The PDK used here is IHP SG13G2 with a modified .lib file: the timing, capacitance and power values were changed, while the .lef, .gds and wire RC files are unchanged. All results below are for the modified .lib, and differ from what the original PDK gives.

==> config.mk <==
export PLATFORM = ihp-sg13g2
export DESIGN_NAME = crc_stream
export DESIGN_NICKNAME = d
export VERILOG_FILES = /design/src/rtl/crc_stream.sv
export SDC_FILE = /design/constraint.sdc
export NUM_CORES = 1
export LEC_CHECK = 0
export BUFFER_PORTS_ARGS = -buffer_cell sg13g2_buf_2
export CAP_MARGIN = 20
export CORE_ASPECT_RATIO = 0.6
export CORE_MARGIN = 25
export CORE_UTILIZATION = 50
export DETAILED_ROUTE_END_ITERATION = 10
export GPL_ROUTABILITY_DRIVEN = 1
export HOLD_SLACK_MARGIN = 0.08
export LIB_FILES = /design/modified/sg13g2_stdcell_typ_1p20V_25C.lib
export PLACE_DENSITY_LB_ADDON = 0.08
export SLEW_MARGIN = 20
export SYNTH_ARGS = -nofsm -noshare
export SYNTH_HDL_FRONTEND = slang
export SYNTH_SLANG_ARGS = --single-unit
export TNS_END_PERCENT = 5
==> constraint.sdc <==
create_clock -name clk -period 2.8 [get_ports clk]
set_clock_uncertainty 0.05 [all_clocks]
set_input_delay 0 -clock clk [delete_from_list [all_inputs] [get_ports clk]]
set_output_delay 0 -clock clk [all_outputs]
set_load 0.05 [all_outputs]
==> src/rtl/crc_stream.sv <==
// Streaming LSB-first CRC engine: GEN appends the FCS after the payload, CHK flags the FCS as good or bad.
// Optional CRC_STATS_EN adds saturating good/bad frame counters (good_cnt, bad_cnt).
module crc_stream #(
  parameter int                DATA_W  = 2,
  parameter int                CRC_W   = 32,
  parameter logic [CRC_W-1:0]  POLY    = 32'hEDB88320,
  parameter logic [CRC_W-1:0]  INIT    = 32'hFFFFFFFF,
  parameter logic [CRC_W-1:0]  XOROUT  = 32'hFFFFFFFF,
  parameter logic [CRC_W-1:0]  RESIDUE = 32'hDEBB20E3
) (
  input  logic              clk,
  input  logic              reset,
  input  logic              mode,
  input  logic              in_valid,
  output logic              in_ready,
  input  logic [DATA_W-1:0] in_data,
  input  logic              in_last,
  output logic              out_valid,
  input  logic              out_ready,
  output logic [DATA_W-1:0] out_data,
  output logic              out_last,
  output logic              chk_done,
  output logic              chk_ok,
`ifdef CRC_STATS_EN
  output logic [15:0]       good_cnt,
  output logic [15:0]       bad_cnt,
`endif
  output logic [1:0]        dbg_state
);

  localparam int NBEATS = CRC_W / DATA_W;
  localparam int CNT_W  = (NBEATS > 1) ? $clog2(NBEATS) : 1;
  localparam logic [CNT_W-1:0] LAST_CNT = CNT_W'(NBEATS - 1);

  typedef enum logic [1:0] {
    ST_IDLE   = 2'd0,
    ST_DATA   = 2'd1,
    ST_APPEND = 2'd2
  } state_t;

  state_t           state;
  logic [CRC_W-1:0] crc;
  logic [CRC_W-1:0] fcs;
  logic [CNT_W-1:0] cnt;
  logic             mode_q;

  logic             cur_mode;
  logic [CRC_W-1:0] crc_base;
  logic [CRC_W-1:0] crc_next;
  logic             in_xfer;
  logic             out_xfer;

  // DATA_W serial LFSR steps, bit 0 first, unrolled into one cycle.
  function automatic logic [CRC_W-1:0] crc_step(input logic [CRC_W-1:0] c_in,
                                                input logic [DATA_W-1:0] d);
    logic [CRC_W-1:0] c;
    c = c_in;
    for (int i = 0; i < DATA_W; i++) begin
      c = (c >> 1) ^ ((c[0] ^ d[i]) ? POLY : '0);
    end
    return c;
  endfunction

  // Handshake: a beat moves on any cycle where valid && ready; the sender
  // keeps data, last and mode stable while valid is high and ready is low.
  always_comb begin
    cur_mode  = (state == ST_IDLE) ? mode : mode_q;
    crc_base  = (state == ST_IDLE) ? INIT : crc;
    crc_next  = crc_step(crc_base, in_data);
    in_ready  = 1'b0;
    out_valid = 1'b0;
    out_data  = in_data;
    out_last  = 1'b0;
    if (!reset) begin
      if (state == ST_APPEND) begin
        out_valid = 1'b1;
        out_data  = fcs[DATA_W-1:0];
        out_last  = (cnt == LAST_CNT);
      end else begin
        in_ready  = out_ready;
        out_valid = in_valid;
        out_last  = cur_mode & in_last;
      end
    end
  end

  assign in_xfer   = in_valid & in_ready;
  assign out_xfer  = out_valid & out_ready;
  assign dbg_state = state;

  // fcs is shifted down one beat per output transfer, so its low bits are
  // always the beat selected by cnt.
  always_ff @(posedge clk) begin
    if (reset) begin
      state    <= ST_IDLE;
      crc      <= INIT;
      fcs      <= '0;
      cnt      <= '0;
      mode_q   <= 1'b0;
      chk_done <= 1'b0;
      chk_ok   <= 1'b0;
    end else begin
      chk_done <= 1'b0;
      case (state)
        ST_IDLE, ST_DATA: begin
          if (in_xfer) begin
            mode_q <= cur_mode;
            if (in_last) begin
              crc <= INIT;
              if (cur_mode) begin
                chk_done <= 1'b1;
                chk_ok   <= (crc_next == RESIDUE);
                state    <= ST_IDLE;
              end else begin
                fcs   <= crc_next ^ XOROUT;
                cnt   <= '0;
                state <= ST_APPEND;
              end
            end else begin
              crc   <= crc_next;
              state <= ST_DATA;
            end
          end
        end
        ST_APPEND: begin
          if (out_xfer) begin
            fcs <= fcs >> DATA_W;
            if (cnt == LAST_CNT) begin
              cnt   <= '0;
              crc   <= INIT;
              state <= ST_IDLE;
            end else begin
              cnt <= cnt + 1'b1;
            end
          end
        end
        default: state <= ST_IDLE;
      endcase
    end
  end

`ifdef CRC_STATS_EN
  always_ff @(posedge clk) begin
    if (reset) begin
      good_cnt <= '0;
      bad_cnt  <= '0;
    end else if (chk_done) begin
      if (chk_ok) begin
        if (good_cnt != 16'hFFFF) good_cnt <= good_cnt + 16'd1;
      end else begin
        if (bad_cnt != 16'hFFFF) bad_cnt <= bad_cnt + 16'd1;
      end
    end
  end
`endif

endmodule
==> ihp-sg13g2_excerpts/config.mk <==
# From ihp-sg13g2/config.mk (excerpt)
# A value set with ?= is a default, which the design's own settings replace.
export DONT_USE_CELLS += \
sg13g2_lgcp_1 \
sg13g2_sighold \
sg13g2_slgcp_1 \
sg13g2_dfrbp_2
export MIN_ROUTING_LAYER    ?= Metal2
export MAX_ROUTING_LAYER    ?= Metal5
==> ihp-sg13g2_excerpts/tech.lef <==
# From ihp-sg13g2/lef/sg13g2_tech.lef (excerpt)
LAYER Metal2
  TYPE ROUTING ;
  DIRECTION VERTICAL ;
  PITCH 0.48 ;
  WIDTH 0.20 ;
END Metal2
LAYER Metal3
  TYPE ROUTING ;
  DIRECTION HORIZONTAL ;
  PITCH 0.42 ;
  WIDTH 0.20 ;
END Metal3
LAYER Metal4
  TYPE ROUTING ;
  DIRECTION VERTICAL ;
  PITCH 0.48 ;
  WIDTH 0.20 ;
END Metal4
LAYER Metal5
  TYPE ROUTING ;
  DIRECTION HORIZONTAL ;
  PITCH 0.42 ;
  WIDTH 0.20 ;
END Metal5
# From ihp-sg13g2/lef/sg13g2_stdcell.lef (excerpt)
SITE CoreSite
  CLASS CORE ;
  SIZE 0.48 BY 3.78 ;
END CoreSite
==> ihp-sg13g2_excerpts/setRC.tcl <==
# From ihp-sg13g2/setRC.tcl (excerpt)
# Resistance in kohm and capacitance in pF, per um of wire. Final timing uses extracted values instead.
set_layer_rc -layer Metal2 -resistance 2.53519E-03 -capacitance 1.69121E-04
set_layer_rc -layer Metal3 -resistance 1.54329E-03 -capacitance 1.82832E-04
set_layer_rc -layer Metal4 -resistance 6.31424E-04 -capacitance 1.66454E-04
set_layer_rc -layer Metal5 -resistance 6.84051E-04 -capacitance 8.57431E-05
set_wire_rc -signal -resistance 2.07259E-03 -capacitance 1.73072E-04
set_wire_rc -clock -resistance 2.48603E-03 -capacitance 1.44812E-04
==> ihp-sg13g2_excerpts/modified/cells.lib <==
/* Modified .lib (not the original IHP SG13G2 values) */
/* An excerpt, not the whole library; the values are the modified ones that the flow read. It holds,
   for a selection of cell families, the type with the most total area after synthesis (run 1). Some
   cells of the worst setup path after synthesis (run 1) are included. Delay tables are given for
   some arcs of that path, cut to the rows and columns near its slews and loads. Of an arc's
   conditions, only those that set its delay on the path are kept. The other tables are samples, cut
   to their first index points. Everything else is left out. */
/* /design/modified/sg13g2_stdcell_typ_1p20V_25C.lib (modified) */
library (sg13g2_stdcell_typ_1p20V_25C) {
  delay_model : table_lookup;
  capacitive_load_unit (1,pf);
  leakage_power_unit : "1pW";
  time_unit : "1ns";
  voltage_unit : "1V";
  nom_voltage : 1.2;
  power_lut_template (POWER_7x7ds1) {
    variable_1 : input_transition_time;
    variable_2 : total_output_net_capacitance;
  }
  lu_table_template (TIMING_DELAY_7x7ds1) {
    variable_1 : input_net_transition;
    variable_2 : total_output_net_capacitance;
  }
  power_lut_template (passive_POWER_7x1ds1) {
    variable_1 : input_transition_time;
  }
  cell (sg13g2_a22oi_1) {
    area : 10.8486;
    cell_leakage_power : 327.721;
    pin (Y) {
      direction : "output";
      function : "!((A1*A2)+(B1*B2))";
      max_capacitance : 0.3;
      timing () {
        related_pin : "B2";
        timing_sense : negative_unate;
        timing_type : combinational;
        when : "(A1 * !A2)";
        cell_fall (TIMING_DELAY_7x7ds1) {
          index_1 ("0.0186, 0.0966");
          index_2 ("0.001, 0.0234");
          values ( \
            "0.0532882, 0.197902", \
            "0.0921695, 0.262445" \
          );
        }
      }
      internal_power () {
        related_pin : "B2";
        rise_power (POWER_7x7ds1) {
          index_1 ("0.0186, 0.0966");
          index_2 ("0.001, 0.0234");
          values ( \
            "0.00261978, 0.00286716", \
            "0.00235169, 0.00263824" \
          );
        }
      }
    }
    pin (A1) {
      direction : "input";
      capacitance : 0.00242082;
    }
    pin (A2) {
      direction : "input";
      capacitance : 0.00241464;
    }
    pin (B1) {
      direction : "input";
      capacitance : 0.00236954;
    }
    pin (B2) {
      direction : "input";
      capacitance : 0.002352;
    }
  }
  cell (sg13g2_and2_1) {
    area : 9.072;
    cell_leakage_power : 302.742;
    pin (X) {
      direction : "output";
      function : "(A*B)";
      max_capacitance : 0.3;
      timing () {
        related_pin : "A";
        timing_sense : positive_unate;
        timing_type : combinational;
        cell_rise (TIMING_DELAY_7x7ds1) {
          index_1 ("0.0186, 0.0966");
          index_2 ("0.001, 0.0234, 0.039");
          values ( \
            "0.0822089, 0.167502, 0.221693", \
            "0.122124, 0.208624, 0.262721" \
          );
        }
      }
    }
    pin (A) {
      direction : "input";
      capacitance : 0.00266969;
    }
    pin (B) {
      direction : "input";
      capacitance : 0.00266293;
    }
  }
  cell (sg13g2_buf_8) {
    area : 23.5872;
    cell_leakage_power : 1101.38;
    pin (X) {
      direction : "output";
      function : "A";
      max_capacitance : 2.4;
      timing () {
        related_pin : "A";
        timing_sense : positive_unate;
        timing_type : combinational;
        cell_rise (TIMING_DELAY_7x7ds1) {
          index_1 ("0.3294, 0.6408, 1.263");
          index_2 ("0.001, 0.1872");
          values ( \
            "0.269227, 0.410002", \
            "0.355047, 0.512545", \
            "0.471641, 0.65999" \
          );
        }
      }
    }
    pin (A) {
      direction : "input";
      capacitance : 0.00736657;
    }
  }
  cell (sg13g2_dfrbpq_1) {
    area : 48.9888;
    cell_leakage_power : 730.038;
    pin (Q) {
      direction : "output";
      function : "IQ";
      max_capacitance : 0.3;
      timing () {
        related_pin : "CLK";
        timing_sense : non_unate;
        timing_type : rising_edge;
        cell_rise (TIMING_DELAY_7x7ds1) {
          index_1 ("0.0186, 0.0966, 0.174");
          index_2 ("0.0648, 0.108, 0.18");
          values ( \
            "0.360314, 0.488224, 0.701343", \
            "0.400871, 0.528866, 0.742121", \
            "0.428184, 0.556139, 0.76931" \
          );
        }
      }
    }
    pin (CLK) {
      direction : "input";
      capacitance : 0.00224344;
      internal_power () {
        rise_power (passive_POWER_7x1ds1) {
          index_1 ("0.0186, 0.0966");
          values ( \
            "0.0106049, 0.0102341" \
          );
        }
      }
    }
    pin (D) {
      direction : "input";
      capacitance : 0.00114989;
    }
    pin (RESET_B) {
      direction : "input";
      capacitance : 0.00412019;
    }
    ff (IQ,IQN) {
      clear : "RESET_B'";
      clocked_on : "CLK";
      next_state : "D";
    }
  }
  cell (sg13g2_inv_1) {
    area : 5.4432;
    cell_leakage_power : 112.776;
    pin (Y) {
      direction : "output";
      function : "!(A)";
      max_capacitance : 0.3;
      timing () {
        related_pin : "A";
        timing_sense : negative_unate;
        timing_type : combinational;
        cell_rise (TIMING_DELAY_7x7ds1) {
          index_1 ("0.0186, 0.0966");
          index_2 ("0.001, 0.0234, 0.039");
          values ( \
            "0.0250889, 0.103574, 0.156327", \
            "0.0485967, 0.155402, 0.210257" \
          );
        }
      }
    }
    pin (A) {
      direction : "input";
      capacitance : 0.0025807;
    }
  }
  cell (sg13g2_mux2_1) {
    area : 18.144;
    cell_leakage_power : 310.387;
    pin (X) {
      direction : "output";
      function : "(!S*A0)+(S*A1)";
      max_capacitance : 0.3;
    }
    pin (A0) {
      direction : "input";
      capacitance : 0.00222444;
    }
    pin (A1) {
      direction : "input";
      capacitance : 0.00230769;
    }
    pin (S) {
      direction : "input";
      capacitance : 0.00404025;
    }
  }
  cell (sg13g2_mux2_2) {
    area : 19.9584;
    pin (X) {
      direction : "output";
      function : "(!S*A0)+(S*A1)";
      max_capacitance : 0.6;
      timing () {
        related_pin : "S";
        timing_sense : negative_unate;
        timing_type : combinational;
        when : "(A0 * !A1)";
        cell_fall (TIMING_DELAY_7x7ds1) {
          index_1 ("0.0186, 0.0966");
          index_2 ("0.001, 0.0468");
          values ( \
            "0.292727, 0.436554", \
            "0.35377, 0.498058" \
          );
        }
      }
    }
    pin (A0) {
      direction : "input";
      capacitance : 0.00221766;
    }
    pin (A1) {
      direction : "input";
      capacitance : 0.00230022;
    }
    pin (S) {
      direction : "input";
      capacitance : 0.00403374;
    }
  }
  cell (sg13g2_nand2_1) {
    area : 7.2576;
    cell_leakage_power : 94.2449;
    pin (Y) {
      direction : "output";
      function : "!(A*B)";
      max_capacitance : 0.3;
      timing () {
        related_pin : "A";
        timing_sense : negative_unate;
        timing_type : combinational;
        cell_rise (TIMING_DELAY_7x7ds1) {
          index_1 ("0.0186, 0.0966");
          index_2 ("0.001, 0.0234");
          values ( \
            "0.0306693, 0.117261", \
            "0.0590026, 0.174843" \
          );
        }
      }
    }
    pin (A) {
      direction : "input";
      capacitance : 0.00274163;
    }
    pin (B) {
      direction : "input";
      capacitance : 0.00282921;
    }
  }
  cell (sg13g2_nor2_1) {
    area : 7.2576;
    cell_leakage_power : 111.117;
    pin (Y) {
      direction : "output";
      function : "!(A+B)";
      max_capacitance : 0.3;
      internal_power () {
        related_pin : "B";
        rise_power (POWER_7x7ds1) {
          index_1 ("0.0186, 0.0966");
          index_2 ("0.001, 0.0234");
          values ( \
            "0.0013741, 0.00163111", \
            "0.00132278, 0.0014753" \
          );
        }
      }
    }
    pin (A) {
      direction : "input";
      capacitance : 0.00343597;
    }
    pin (B) {
      direction : "input";
      capacitance : 0.00329854;
    }
  }
  cell (sg13g2_nor3_2) {
    area : 16.3296;
    pin (Y) {
      direction : "output";
      function : "!(A+B+C)";
      max_capacitance : 0.6;
      timing () {
        related_pin : "C";
        timing_sense : negative_unate;
        timing_type : combinational;
        cell_rise (TIMING_DELAY_7x7ds1) {
          index_1 ("0.0966, 0.174");
          index_2 ("0.001, 0.0468, 0.078");
          values ( \
            "0.107072, 0.435572, 0.648015", \
            "0.129038, 0.48271, 0.695065" \
          );
        }
      }
    }
    pin (A) {
      direction : "input";
      capacitance : 0.00650845;
    }
    pin (B) {
      direction : "input";
      capacitance : 0.00649953;
    }
    pin (C) {
      direction : "input";
      capacitance : 0.00629619;
    }
  }
  cell (sg13g2_o21ai_1) {
    area : 9.072;
    cell_leakage_power : 286.206;
    pin (Y) {
      direction : "output";
      function : "!((A1+A2)*B1)";
      max_capacitance : 0.3;
      timing () {
        related_pin : "A1";
        timing_sense : negative_unate;
        timing_type : combinational;
        cell_rise (TIMING_DELAY_7x7ds1) {
          index_1 ("0.0186, 0.0966, 0.174");
          index_2 ("0.001, 0.0234");
          values ( \
            "0.122988, 0.411474", \
            "0.175441, 0.471099", \
            "0.209547, 0.522128" \
          );
        }
      }
    }
    pin (A1) {
      direction : "input";
      capacitance : 0.00364127;
    }
    pin (A2) {
      direction : "input";
      capacitance : 0.00360785;
    }
    pin (B1) {
      direction : "input";
      capacitance : 0.0034664;
    }
  }
  cell (sg13g2_or2_1) {
    area : 9.072;
    cell_leakage_power : 148.215;
    pin (X) {
      direction : "output";
      function : "(A+B)";
      max_capacitance : 0.3;
      timing () {
        related_pin : "A";
        timing_sense : positive_unate;
        timing_type : combinational;
        cell_rise (TIMING_DELAY_7x7ds1) {
          index_1 ("0.0186, 0.0966");
          index_2 ("0.001, 0.0234, 0.039");
          values ( \
            "0.081168, 0.176171, 0.238715", \
            "0.134684, 0.23044, 0.29306" \
          );
        }
      }
    }
    pin (A) {
      direction : "input";
      capacitance : 0.00219719;
    }
    pin (B) {
      direction : "input";
      capacitance : 0.00204444;
    }
  }
  cell (sg13g2_tiehi) {
    area : 7.2576;
    cell_leakage_power : 77.2279;
    pin (L_HI) {
      direction : "output";
      function : "1";
    }
  }
  cell (sg13g2_xnor2_1) {
    area : 14.5152;
    cell_leakage_power : 434.33;
    pin (Y) {
      direction : "output";
      function : "!(A^B)";
      max_capacitance : 0.3;
      timing () {
        related_pin : "A";
        timing_sense : non_unate;
        timing_type : combinational;
        cell_rise (TIMING_DELAY_7x7ds1) {
          index_1 ("0.0186, 0.0966, 0.174");
          index_2 ("0.001, 0.0234, 0.039");
          values ( \
            "0.0647314, 0.221834, 0.328853", \
            "0.097506, 0.260114, 0.367566", \
            "0.117866, 0.293177, 0.401557" \
          );
        }
      }
    }
    pin (A) {
      direction : "input";
      capacitance : 0.00460987;
    }
    pin (B) {
      direction : "input";
      capacitance : 0.00417241;
    }
  }
}
# results with the modified .lib
# Word-level counts from Yosys, hierarchy flattened
# Cells that the tools add are included.
# Widths: inputs -> output; s select.
[word_totals]
out_inout_bits = 9
rom_bits = 0
memories = 0
ff_bits = 73
word_cells = 72
mem_bits_rw = 0
latch_bits = 0
[op_classes]
muxes = 35
shift = 0
mul = 0
bitwise = 11
div = 0
order_cmp = 0
reduce_logical = 9
n_addsub = 1
eq_ne = 9
[ops]
columns = ["op", "count"]
rows = [
  ["$mux 32", 11],
  ["$pmux 32 s2", 2],
  ["$xor 31x32->32", 2],
  ["$eq 32x32->1 const B", 1],
  ["$not 32->32", 1],
  ["$mux 4", 5],
  ["$mux 2", 7],
  ["$mux 1", 8],
  ["$ne 2x2->1 const B", 4],
  ["$pmux 4 s2", 1],
  ["$reduce_and 4->1", 2],
  ["$reduce_and 5->1", 1],
  ["$add 4x1->4 const B", 1],
  ["$eq 4x4->1 const B", 1],
  ["$pmux 2 s2", 1],
  ["$reduce_or 4->1", 1],
  ["$and 1x1->1", 3],
  ["$not 1->1", 3],
  ["$reduce_and 3->1", 1],
  ["$eq 2x1->1 const B", 1],
  ["$eq 2x2->1 const B", 1],
  ["$logic_not 2->1", 1],
  ["$ne 2x1->1 const B", 1],
  ["$reduce_and 2->1", 1],
  ["other kinds (3)", 4],
]

# Depth between registers and ports, before layout
# Gate-level depths: netlist (run 1).
[depth]
depth_word = 13
depth_mapped = 9
ltp_nobuf = 6

# Worst setup path before layout (run 1)
# OpenSTA, ideal clock, no wires.
[synth_timing]
kind = "flip-flop to flip-flop"
startpoint = "register state[0], in the netlist dbg_state[0]"
endpoint = "register fcs[15]"
required_time_ns = 2.601
period_less_slack_ns = 2.145
setup_ns = 0.149
path_stages_with_launch = 8
t_arrival_ns = 1.946
slack_ns = 0.655
path_cell_list = "dfrbpq_1 -> buf_16 -> buf_16 -> mux2_2 -> nor3_2 -> buf_8 -> a22oi_1 -> a21oi_2"
[synth_between]
elab_chain_cells = 11
[synth_lines]
columns = ["element", "line", "text"]
rows = [
  ["start: declaration", "41", "state_t state;"],
  ["start signal: assignment", "95", "state <= ST_IDLE;"],
  ["start signal: assignment", "113", "state <= ST_IDLE;"],
  ["start signal: assignment", "117", "state <= ST_APPEND;"],
  ["$logic_not 2->1", "67, 68, 104", ""],
  ["$mux 32", "68", "crc_base = (state == ST_IDLE) ? INIT : crc;"],
  ["$xor 31x32->32", "59", "c = (c >> 1) ^ ((c[0] ^ d[i]) ? POLY : '0);"],
  ["$xor 1x1->1", "59", ""],
  ["$mux 32", "59", ""],
  ["$xor 31x32->32", "59", ""],
  ["$not 32->32 (no source line)", "n/a", ""],
  ["$mux 32", "110", "if (cur_mode) begin"],
  ["$mux 32", "108", "if (in_last) begin"],
  ["$mux 32", "106", "if (in_xfer) begin"],
  ["$pmux 32 s2", "104", "case (state)"],
  ["end signal: assignment", "115", "fcs <= crc_next ^ XOROUT;"],
  ["end signal: assignment", "127", "fcs <= fcs >> DATA_W;"],
  ["end: declaration", "43", "logic [CRC_W-1:0] fcs;"],
]
# Several ways; a longest one is shown, not always the timed one. The select of a mux whose other input is x is not followed.
# A chain may end at the register's enable or synchronous reset.

# Final worst setup path (run 1)
[layout_timing]
startpoint = "register state[1], in the netlist dbg_state[1]"
endpoint = "register cnt[0]"
[layout_between]
elab_chain_cells = 6
[layout_lines]
columns = ["element", "line", "text"]
rows = [
  ["$eq 2x2->1", "75, 104", ""],
  ["$mux 1", "75", "if (state == ST_APPEND) begin"],
  ["$mux 1", "74", "if (!reset) begin"],
  ["$and 1x1->1 (on tied branches)", "88, 87", ""],
  ["$ne 2x2->1 (no source line)", "n/a", ""],
  ["$reduce_and 5->1 (no source line)", "n/a", ""],
  ["end signal: assignment", "133", "cnt <= cnt + 1'b1;"],
  ["end: declaration", "44", "logic [CNT_W-1:0] cnt;"],
]
# Several ways; a longest one is shown, not always the timed one.

# Use of the excerpt's cells after synthesis (run 1)
[synth_cell_usage]
columns = ["cell", "count", "total_area_um2"]
rows = [
  ["dfrbpq_1", 73, 3576.2],
  ["a22oi_1", 41, 444.8],
  ["nor2_1", 54, 391.9],
  ["xnor2_1", 26, 377.4],
  ["nand2_1", 38, 275.8],
  ["o21ai_1", 24, 217.7],
  ["or2_1", 22, 199.6],
  ["inv_1", 31, 168.7],
  ["buf_8", 7, 165.1],
  ["mux2_1", 5, 90.7],
  ["nor3_2", 3, 49.0],
  ["and2_1", 3, 27.2],
  ["mux2_2", 1, 20.0],
  ["tiehi", 1, 7.3],
  ["types not in the excerpt (21)", 136, 1598.5],
  ["total", 465, 7609.9],
]

# Worst setup path after synthesis (run 1), arc by arc
# OpenSTA, ideal clock, no wires.
[synth_path_start]
kind = "flip-flop to flip-flop"
launch_clk_at_ns = 0.0000
[synth_arcs]
columns = ["cell", "arc", "edge_in_out", "input_transition_ns", "fanout", "load_cap_pF", "arc_delay_ns"]
rows = [
  ["dfrbpq_1", "CLK->Q", "rise->rise", 0.0000, 2, 0.0649, 0.3510],
  ["buf_16", "A->X", "rise->rise", 0.2883, 4, 0.0306, 0.2634],
  ["buf_16", "A->X", "rise->rise", 0.0602, 10, 0.0288, 0.1428],
  ["mux2_2", "S->X", "rise->fall", 0.0404, 4, 0.0140, 0.3508],
  ["nor3_2", "C->Y", "fall->rise", 0.0980, 10, 0.0295, 0.3122],
  ["buf_8", "A->X", "rise->rise", 0.3545, 10, 0.0240, 0.2937],
  ["a22oi_1", "B2->Y", "rise->fall", 0.0713, 1, 0.0047, 0.1061],
  ["a21oi_2", "A2->Y", "fall->rise", 0.1097, 1, 0.0011, 0.1258],
]
[synth_capture]
t_arrival_ns = 1.9458
required_time_ns = 2.6006
slack_ns = 0.6549

# results with the modified .lib
==> results of run 1 <==
## critical path: cells and delay by family, from the launching register on
family | cells | cell delay (ns)
DFF | 1 | 0.25
and+or+nand+nor | 1 | 0.11
buffers and inverters | 4 | 1.42
AOI/OAI and AO/OA | 3 | 0.69
## worst max path at each step
stage	startpoint	cells after the start	endpoint
2_1_floorplan	dbg_state[0]	7	fcs[15]
3_3_place_gp	dbg_state[1]	8	crc[11]
3_5_place_dp	dbg_state[1]	8	crc[2]
4_1_cts	dbg_state[1]	8	cnt[0]
5_1_grt	dbg_state[1]	8	cnt[0]
6_report	dbg_state[1]	8	cnt[0]
## cell families after synthesis
kind of cell | after synthesis | share of synthesized area [%]
XOR/XNOR | 33 | 6.29
AND/OR/NAND/NOR | 173 | 19.9
flip-flops | 73 | 47.0
AO/OA/AOI/OAI | 107 | 15.4
other | 1 | 0.0954
multiplexers | 6 | 1.45
buffers and inverters | 72 | 9.87
## per-layer routing
layer	part of all wire (%)	vias up
Metal5	0.091	-
Metal3	51	80
Metal1	-	1840
Metal4	2.3	2
Metal2	47	1696
## layout make-up
class	count	area share (%)
multi-input cells	319	36.3
repair buffers	78	7.45
clock buffers	24	8.99
flip-flops and latches	73	39.6
tie cells	73	5.86
inverters	31	1.87
## registers in the layout (all words and copies together), names as in the netlist
name / cells
cnt: 4
mode_q: 1
chk_ok: 1
fcs: 32
dbg_state: 2
crc: 32
chk_done: 1
## metrics by stage
step	util (%)	area (sq um)	std cells
finish	62.9	9040	598
global placement	56.1	8070	562
CTS	62.7	9010	594
global route	62.9	9040	598
floorplan	-	8130	537
detailed placement	56.1	8070	562
## repair_timing
action,CTS,global route
setup endpoints to repair,0,1
endpoints found under the hold margin,22,0
resized for setup,0,0
hold buffers,8,0
setup buffers,0,4
## power by group through the flow
stage	clock network [mW]	registers (mW)	logic, mW
detailed placement	0	1.33	0.149
global placement	0	1.33	0.149
finish	1.16	1.31	0.160
CTS	1.18	1.31	0.156
global route	1.23	1.31	0.176
floorplan	0	1.33	0.118
## cells in the final DEF (no fill, tap or decap), drive strengths merged
cell type | Yosys | final
a21o | 2 | 2
a21oi | 28 | 28
a221oi | 12 | 12
a22oi | 41 | 41
and2 | 3 | 3
and3 | 2 | 2
buf | 41 | 94
dfrbpq | 73 | 73
dlygate4sd3 | 0 | 8
inv | 31 | 31
mux2 | 6 | 6
nand2 | 38 | 38
nand2b | 4 | 4
nand3 | 7 | 7
nand3b | 9 | 9
nand4 | 7 | 7
nor2 | 56 | 56
nor2b | 5 | 5
nor3 | 9 | 9
nor4 | 6 | 6
o21ai | 24 | 24
or2 | 22 | 22
or3 | 4 | 4
or4 | 1 | 1
tiehi | 1 | 73
xnor2 | 26 | 26
xor2 | 7 | 7
==> metrics, run 1 <==
status finished with violations; failing checks max-fanout violations; IO Count 17; GRT busiest layer Metal2; Peak VDD IR 0.00893 V; most frequent CP cell a21oi_1; Post-Route WL 15400 um; Final Max Tran Viols 0; max cap viols 0; sequential power share 49.8%; WHS 0.167 ns; slack of the critical path 0.152 ns; Worst Path Arrival 3.00 ns; Synth Area per Inst 16.4 sq um; fmax 378 MHz; Hold EP crc[9]; CTS tree built; top cells by count, synth dfrbpq_1 (73), nor2_1 (54), a22oi_1 (41); drt drc 0; P&R area growth vs syn 18.7%; n_taps 0; root cell of the clock tree buf_8; setup violators final 0; max incr delay on CP 0.68 ns; largest net degree at the start of global routing 17; Slowest cell on crit path dlygate4sd3_1; crit path time final 2.65 ns; DIE HEIGHT 146 um; gpl congestion 0.465; Cell Area, Synth 0.00761 sq mm; reg2reg setup slack 0.15 ns; clock latency on the worst-skew pair 0.53 ns; RSZ-0062 raised after global routing no; Nets 601; number of synthesized register bits 73; cells after synthesis 465; Starting Density 53.0%; n_diodes 0; HPWL Detailed 12100 um; first-pass GRT wire length 24000 um; clk slew on worst S/H paths 0.06 ns; Slew HR 78.0%; initial antenna violation count 0; GRT Metal4 Usage 0%; r2r worst-path depth 8; PwrDens 291 mW/mm^2; P_int 2.20 mW; GRT Metal2 Usage 15.4%; share of cells above drive strength 1 10.0%; core box area 0.0144 sq mm; Combinational Power Share 6.1%; Num CTS Buffers 17; Setup Crit Path Kind flip-flop to flip-flop; Register Area 0.00358 sq mm; DRT iter0 DRCs 237; cell chain of the critical path buf_1, inv_1, a21oi_1, o21ai_1, buf_2, a21oi_1, nor2_1, dlygate4sd3_1; Vias 3618; hold path start in_data[1]; DR pass1 iterations 4; width of the die 209 um; vias in the first global route 3734; GRT overflow 0; sequential element share of the synthesized area 47.0%; CP endpoint kind flip-flop; Metal3 usage 12.3%; Buffers on Ports 16; Worst-Margin Slew 0.553 ns; Synth Flop Type dfrbpq_1; Filler cells 761; type of the worst min-delay path primary input to flip-flop; DR vias/cell 6.05; antenna-violating nets left 0; max-fanout violation count 1; Fin. Hold Viols 0; synth warn 1; Sink Count 73; FF-to-FF End cnt[0]; Total GRT Usage 6.86%; Reg-to-Reg Start dbg_state[1]; die area 0.0305 sq mm; ranking of synthesized cells by area dfrbpq_1 (47%), a22oi_1 (5.8%), nor2_1 (5.2%); CP Launch Type flip-flop; crit share post-route 94.6%; NetSw 0.434 mW; top cell type's share of synthesized area 47.0%; WP data required 3.15 ns; H-tree levels 4; site row count 24; setup TNS 0 ns; largest buffer count on any clock path 2; Hold Path Depth 4; CP max FO 7; most common cell in the netlist dfrbpq_1; Netlist cell types 35; Leak 545 nW; Synth area leader dfrbpq_1; clock network power share 44.1%; Metal2 WL 7190 um; sw frac 16.5%; pre-CTS WS 0.317 ns; Pwr Total 2.63 mW; wire length on Metal4 347 um; multi-input gate area in the final layout 0.00328 sq mm; wire per inst 25.7 um; Detail Route Metal3 WL 7800 um
No activity file was read; power rests on OpenSTA's default activity.
==> inputs of run 2 (changes only) <==
==> constraint.sdc (replaced) <==
create_clock -name clk -period 2.8 [get_ports clk]
set_clock_uncertainty 0.05 [all_clocks]
set_input_delay 0.56 -clock clk [delete_from_list [all_inputs] [get_ports clk]]
set_output_delay 0.56 -clock clk [all_outputs]
set_load 0.05 [all_outputs]
# results with the modified .lib
==> run 2 against run 1 <==
Against the previous run:
- the run still ends with max-fanout violations unresolved
- die area is the same
- non-clock buffer count shrank 7
- clock-buffer cell count is the same
- sequential power is essentially flat
- sequential share of layout area grew 0.39 points
- critical path depth shrank 3
- combinational power is essentially flat
- global-route usage grew 0.063 points
- worst setup slack lost 0.0035 ns
- critical path type is now flip-flop to output pin
- largest cell class unchanged
==> metrics, run 2 (same netlist as run 1, synthesis figures left out) <==
Slew HR 74.4% (-3.6 points); CTS tree built; largest net degree at the start of global routing 17 (unchanged); RSZ-0062 raised after global routing yes; Finished Cell Area 0.00895 sq mm (-0.96%); Cell Area, Placed 0.00810 sq mm (+0.40%); IO Count 17 (unchanged); Combinational Power Share 6.0% (about the same); drt drc 0 (unchanged); site row count 24 (unchanged); n_taps 0 (unchanged); Register Area 0.00358 sq mm (unchanged); crit share post-route 94.7% (+0.13 points); biggest registers after layout crc x32, fcs x32, cnt x4; Filler cells 730 (-4.1%); CP endpoint kind output pin; type of the worst min-delay path flip-flop to flip-flop; core box area 0.0144 sq mm (unchanged); Nets 594 (-1.2%); HPWL Detailed 11900 um (-1.5%); WP data required 2.19 ns (-0.96 ns); vias in the first global route 3663 (-1.9%); Setup Crit Path Kind flip-flop to output pin; share of cells above drive strength 1 11.8% (+1.8 points); DR pass1 iterations 4 (unchanged); Starting Density 53.0% (unchanged); width of the die 209 um (unchanged); DRT iter0 DRCs 170 (-28%); Vias 3465 (-4.2%); P_int 2.19 mW (-0.14%); max incr delay on CP 0.37 ns (-0.31 ns); n_diodes 0 (unchanged); DR vias/cell 5.86 (-3.1%); Worst-Margin Slew 0.642 ns (+0.0895 ns); Final Max Tran Viols 0 (unchanged); Layout Utilization 62.3% (-0.61 points); crit path time final 2.65 ns (+0.00352 ns); wire per inst 26.1 um (+1.7%); PwrDens 295 mW/mm^2 (+1.2%); NetSw 0.441 mW (+1.8%); Leak 559 nW (+2.5%); r2r worst-path depth 8 (unchanged); setup TNS 0 ns (unchanged); Pwr Total 2.64 mW (+0.18%); die area 0.0305 sq mm (unchanged); first-pass GRT wire length 24000 um (about the same); Hold Path Depth 2 (-2); fmax 377 MHz (-0.13%); Detail Route Metal3 WL 8130 um (+4.2%); DIE HEIGHT 146 um (unchanged); pre-CTS WS 0.223 ns (-0.0939 ns); sw frac 16.7% (+0.26 points); max-fanout violation count 1 (unchanged); P&R area growth vs syn 17.6%; antenna-violating nets left 0 (unchanged); Num CTS Buffers 17 (unchanged); H-tree levels 4 (unchanged); Post-Route WL 15400 um (+0.46%); Slowest cell on crit path mux2_1; initial antenna violation count 0 (unchanged); clock latency on the worst-skew pair 0.53 ns (about the same); CP Launch Type flip-flop; wire length on Metal4 502 um (+45%); CP max FO 5 (-2); clock network power share 44.3% (+0.2 points); setup violators final 0 (unchanged); Worst Path Arrival 2.04 ns (-0.96 ns); gpl congestion 0.464 (-0.19%); root cell of the clock tree buf_8; largest buffer count on any clock path 2 (unchanged); commonest cells after routing, fill and taps aside dfrbpq_1 (73), tiehi (73), nor2_1 (53); clk slew on worst S/H paths 0.05 ns (about the same); status finished with violations; Peak VDD IR 0.00885 V (-0.79%); max cap viols 0 (unchanged); slack of the critical path 0.148 ns (-0.00352 ns); Total GRT Usage 6.92% (+0.063 points); GRT overflow 0 (unchanged); cell chain of the critical path inv_1, nand2_2, nor2_2, mux2_1, buf_2; sequential power share 49.7% (about the same); Metal2 WL 6800 um (-5.5%); Sink Count 73 (unchanged); Fin. Hold Viols 0 (unchanged); multi-input gate area in the final layout 0.00328 sq mm (+0.22%); Buffers on Ports 16 (unchanged); failing checks max-fanout violations
## run 2: changes by cell type in the layout (fill, tap and decap cells not counted)
cell | before | now
buf_8 | 1 | 2
nand2_1 | 38 | 37
nor2_2 | 2 | 3
nor2_1 | 54 | 53
nand2_2 | 0 | 1
buf_1 | 51 | 44
buf_2 | 26 | 33
dlygate4sd3_1 | 8 | 0
## run 2: area by class of cell
class / instances / area share [%]
multi-input combinational: 319 / 36.7
clock buffer: 24 / 9.08
sequential: 73 / 40.0
tie: 73 / 5.92
timing repair buffer: 71 / 6.47
inverter: 31 / 1.89
## run 2: power groups by stage
stage	registers [mW]	logic [mW]	clock network [mW]
detailed placement	1.33	0.151	0
finish	1.31	0.158	1.17
global route	1.31	0.175	1.23
floorplan	1.33	0.118	0
global placement	1.33	0.150	0
CTS	1.31	0.153	1.19
## run 2: critical path, delay by kind of cell, from the launching register on
kind | cells | cell delay, ns
buffers and inverters | 2 | 0.45
flip-flops | 1 | 0.25
multiplexers | 1 | 0.37
AND/OR/NAND/NOR | 2 | 0.44
## run 2: final timing paths
kind,startpoint,endpoint,slack (ns)
setup / recovery,dbg_state[0],out_data[1],0.15
hold / removal,fcs[20],fcs[20],0.32
setup reg to reg,dbg_state[1],crc[31],0.23
hold reg to reg,fcs[20],fcs[20],0.32
## run 2: stage by stage
stage / std cells / hold WS, ns
floorplan: 537 / 0.258
global placement: 565 / 0.286
detailed placement: 565 / 0.292
CTS: 591 / 0.289
global route: 591 / 0.303
finish: 591 / 0.315
## run 2: layer usage
| layer | track usage, % | part of all wire [%] | vias up |
|---|---|---|---|
| Metal1 | - | - | 1817 |
| Metal2 | 14.5 | 44 | 1560 |
| Metal3 | 13.2 | 53 | 88 |
| Metal4 | 0 | 3.3 | 0 |
| Metal5 | 0 | 0 | - |
## run 2: repair_timing
action	in CTS	in global routing
endpoints found under the setup margin	3	8
resized for setup	2	3
pin swaps	1	0
setup buffers	2	0
hold buffers	0	0
==> inputs of run 3 (changes only) <==
==> constraint.sdc (replaced) <==
create_clock -name clk -period 2.8 [get_ports clk]
set_clock_uncertainty 0.05 [all_clocks]
set_input_delay 0.28 -clock clk [delete_from_list [all_inputs] [get_ports clk]]
set_output_delay 0.28 -clock clk [all_outputs]
set_load 0.05 [all_outputs]
# results with the modified .lib
==> run 3 against run 2 <==
Against the previous run:
- the flow still finishes with violations (max-fanout violations)
- total power is 0.56% lower
- worst hold slack worse by 0.16 ns
- sequential share of layout area grew 0.32 points
- non-clock buffer count shrank 7
- clock power about the same
- sequential power about the same
- worst setup slack gained 0.021 ns
- die area unchanged
- register-to-register slack improved by 0.12 ns
- first-iteration DRC count up 8.2%
- critical endpoint unchanged
==> metrics, run 3 (same netlist as run 1, synthesis figures left out) <==
clk slew on worst S/H paths 0.06 ns (about the same); setup TNS 0 ns (unchanged); Finished Cell Area 0.00888 sq mm (-0.79%); NetSw 0.429 mW (-2.9%); P&R area growth vs syn 16.7%; wire per inst 26.0 um (-0.32%); clock latency on the worst-skew pair 0.54 ns (about the same); n_taps 0 (unchanged); fmax 380 MHz (+0.78%); clock network power share 44.2% (about the same); pre-CTS WS 0.416 ns (+0.193 ns); initial antenna violation count 0 (unchanged); cell chain of the critical path dlygate4sd3_1, buf_2, buf_1, nor2_2, mux2_1, buf_2; Num CTS Buffers 17 (unchanged); HPWL Detailed 11900 um (about the same); sw frac 16.3% (-0.39 points); die area 0.0305 sq mm (unchanged); RSZ-0062 raised after global routing no; core box area 0.0144 sq mm (unchanged); Cell Area, Placed 0.00804 sq mm (-0.67%); H-tree levels 4 (unchanged); Post-Route WL 15200 um (-1.5%); Layout Utilization 61.8% (-0.49 points); P_int 2.19 mW (about the same); Slew HR 78.9% (+4.5 points); Filler cells 785 (+7.5%); status finished with violations; max-fanout violation count 1 (unchanged); first-pass GRT wire length 24400 um (+1.8%); Buffers on Ports 16 (unchanged); Worst-Margin Slew 0.530 ns (-0.112 ns); share of cells above drive strength 1 10.6% (-1.2 points); CTS tree built; slack of the critical path 0.169 ns (+0.0205 ns); gpl congestion 0.456 (-1.7%); Combinational Power Share 5.8% (-0.2 points); biggest registers after layout crc x32, fcs x32, cnt x4; type of the worst min-delay path primary input to flip-flop; Worst Path Arrival 2.30 ns (+0.26 ns); root cell of the clock tree buf_8; CP endpoint kind output pin; Nets 587 (-1.2%); max incr delay on CP 0.62 ns (+0.25 ns); sequential power share 50.0% (+0.3 points); largest net degree at the start of global routing 17 (unchanged); DIE HEIGHT 146 um (unchanged); WP data required 2.47 ns (+0.28 ns); setup violators final 0 (unchanged); Fin. Hold Viols 0 (unchanged); max cap viols 0 (unchanged); DRT iter0 DRCs 184 (+8.2%); Peak VDD IR 0.00755 V (-15%); antenna-violating nets left 0 (unchanged); drt drc 0 (unchanged); crit path time final 2.63 ns (-0.0205 ns); failing checks max-fanout violations; commonest cells after routing, fill and taps aside dfrbpq_1 (73), tiehi (73), nor2_1 (53); Leak 551 nW (-1.3%); Setup Crit Path Kind primary input to output pin; Vias 3478 (+0.38%); site row count 24 (unchanged); Sink Count 73 (unchanged); IO Count 17 (unchanged); PwrDens 295 mW/mm^2 (+0.23%); Starting Density 53.0% (unchanged); most frequent CP cell buf_2; largest buffer count on any clock path 2 (unchanged); width of the die 209 um (unchanged); Total GRT Usage 6.97% (+0.053 points); crit share post-route 94.0% (-0.73 points); n_diodes 0 (unchanged); vias in the first global route 3766 (+2.8%); DR vias/cell 5.96 (+1.6%); CP Launch Type primary input; Final Max Tran Viols 0 (unchanged); DR pass1 iterations 4 (unchanged); CP max FO 8 (+3); Slowest cell on crit path dlygate4sd3_1; GRT overflow 0 (unchanged)
[run 3: worst max-delay path, delay by kind of cell]
family,cells,cell delay (ns)
buffers and inverters,4,1.40
multiplexers,1,0.37
AND/OR/NAND/NOR,1,0.24
[run 3: final timing paths]
path | end | depth (start not counted) | from | slack, ns
worst min register to register | fcs[14] | 2 | fcs[14] | 0.32
worst max register to register | crc[10] | 8 | dbg_state[1] | 0.35
worst min-delay path | dbg_state[0] | 3 | in_valid | 0.15
worst max-delay path | out_data[1] | 6 | reset | 0.17
[run 3: area by class of cell]
cell class / count / area [sq um] / share of cell area [%]
inverter: 31 / 169 / 1.90
timing repair buffer: 64 / 508 / 5.72
multi-input combinational: 319 / 3280 / 37.0
sequential: 73 / 3580 / 40.3
tie: 73 / 530 / 5.97
clock buffer: 24 / 813 / 9.15
[run 3: repair_timing]
action                     CTS  global route
hold endpoints to repair     3             0
setup endpoints to repair    0             2
setup buffers                0             0
hold buffers                 1             0
gates resized for setup      0             2
[run 3: per-layer routing]
layer	up-vias	routed length, um	track usage, %
Metal3	55	7850	13.1
Metal5	-	0	0
Metal2	1615	7100	14.9
Metal1	1808	-	-
Metal4	0	250	0.0286
[run 3: stage by stage]
| stage | hold WS, ns | power, mW | instances |
|---|---|---|---|
| finish | 0.151 | 2.62 | 584 |
| detailed placement | 0.293 | 1.48 | 559 |
| CTS | 0.129 | 2.64 | 584 |
| global route | 0.102 | 2.71 | 584 |
| global placement | 0.289 | 1.48 | 559 |
| floorplan | 0.258 | 1.45 | 537 |
[run 3: power groups by stage]
stage                     Combinational, mW  Sequential (mW)  Clock [mW]
final                                 0.153             1.31        1.16
after global routing                  0.170             1.31        1.23
after CTS                             0.150             1.31        1.18
after detailed placement              0.148             1.33           0
after global placement                0.147             1.33           0
after floorplan                       0.118             1.33           0
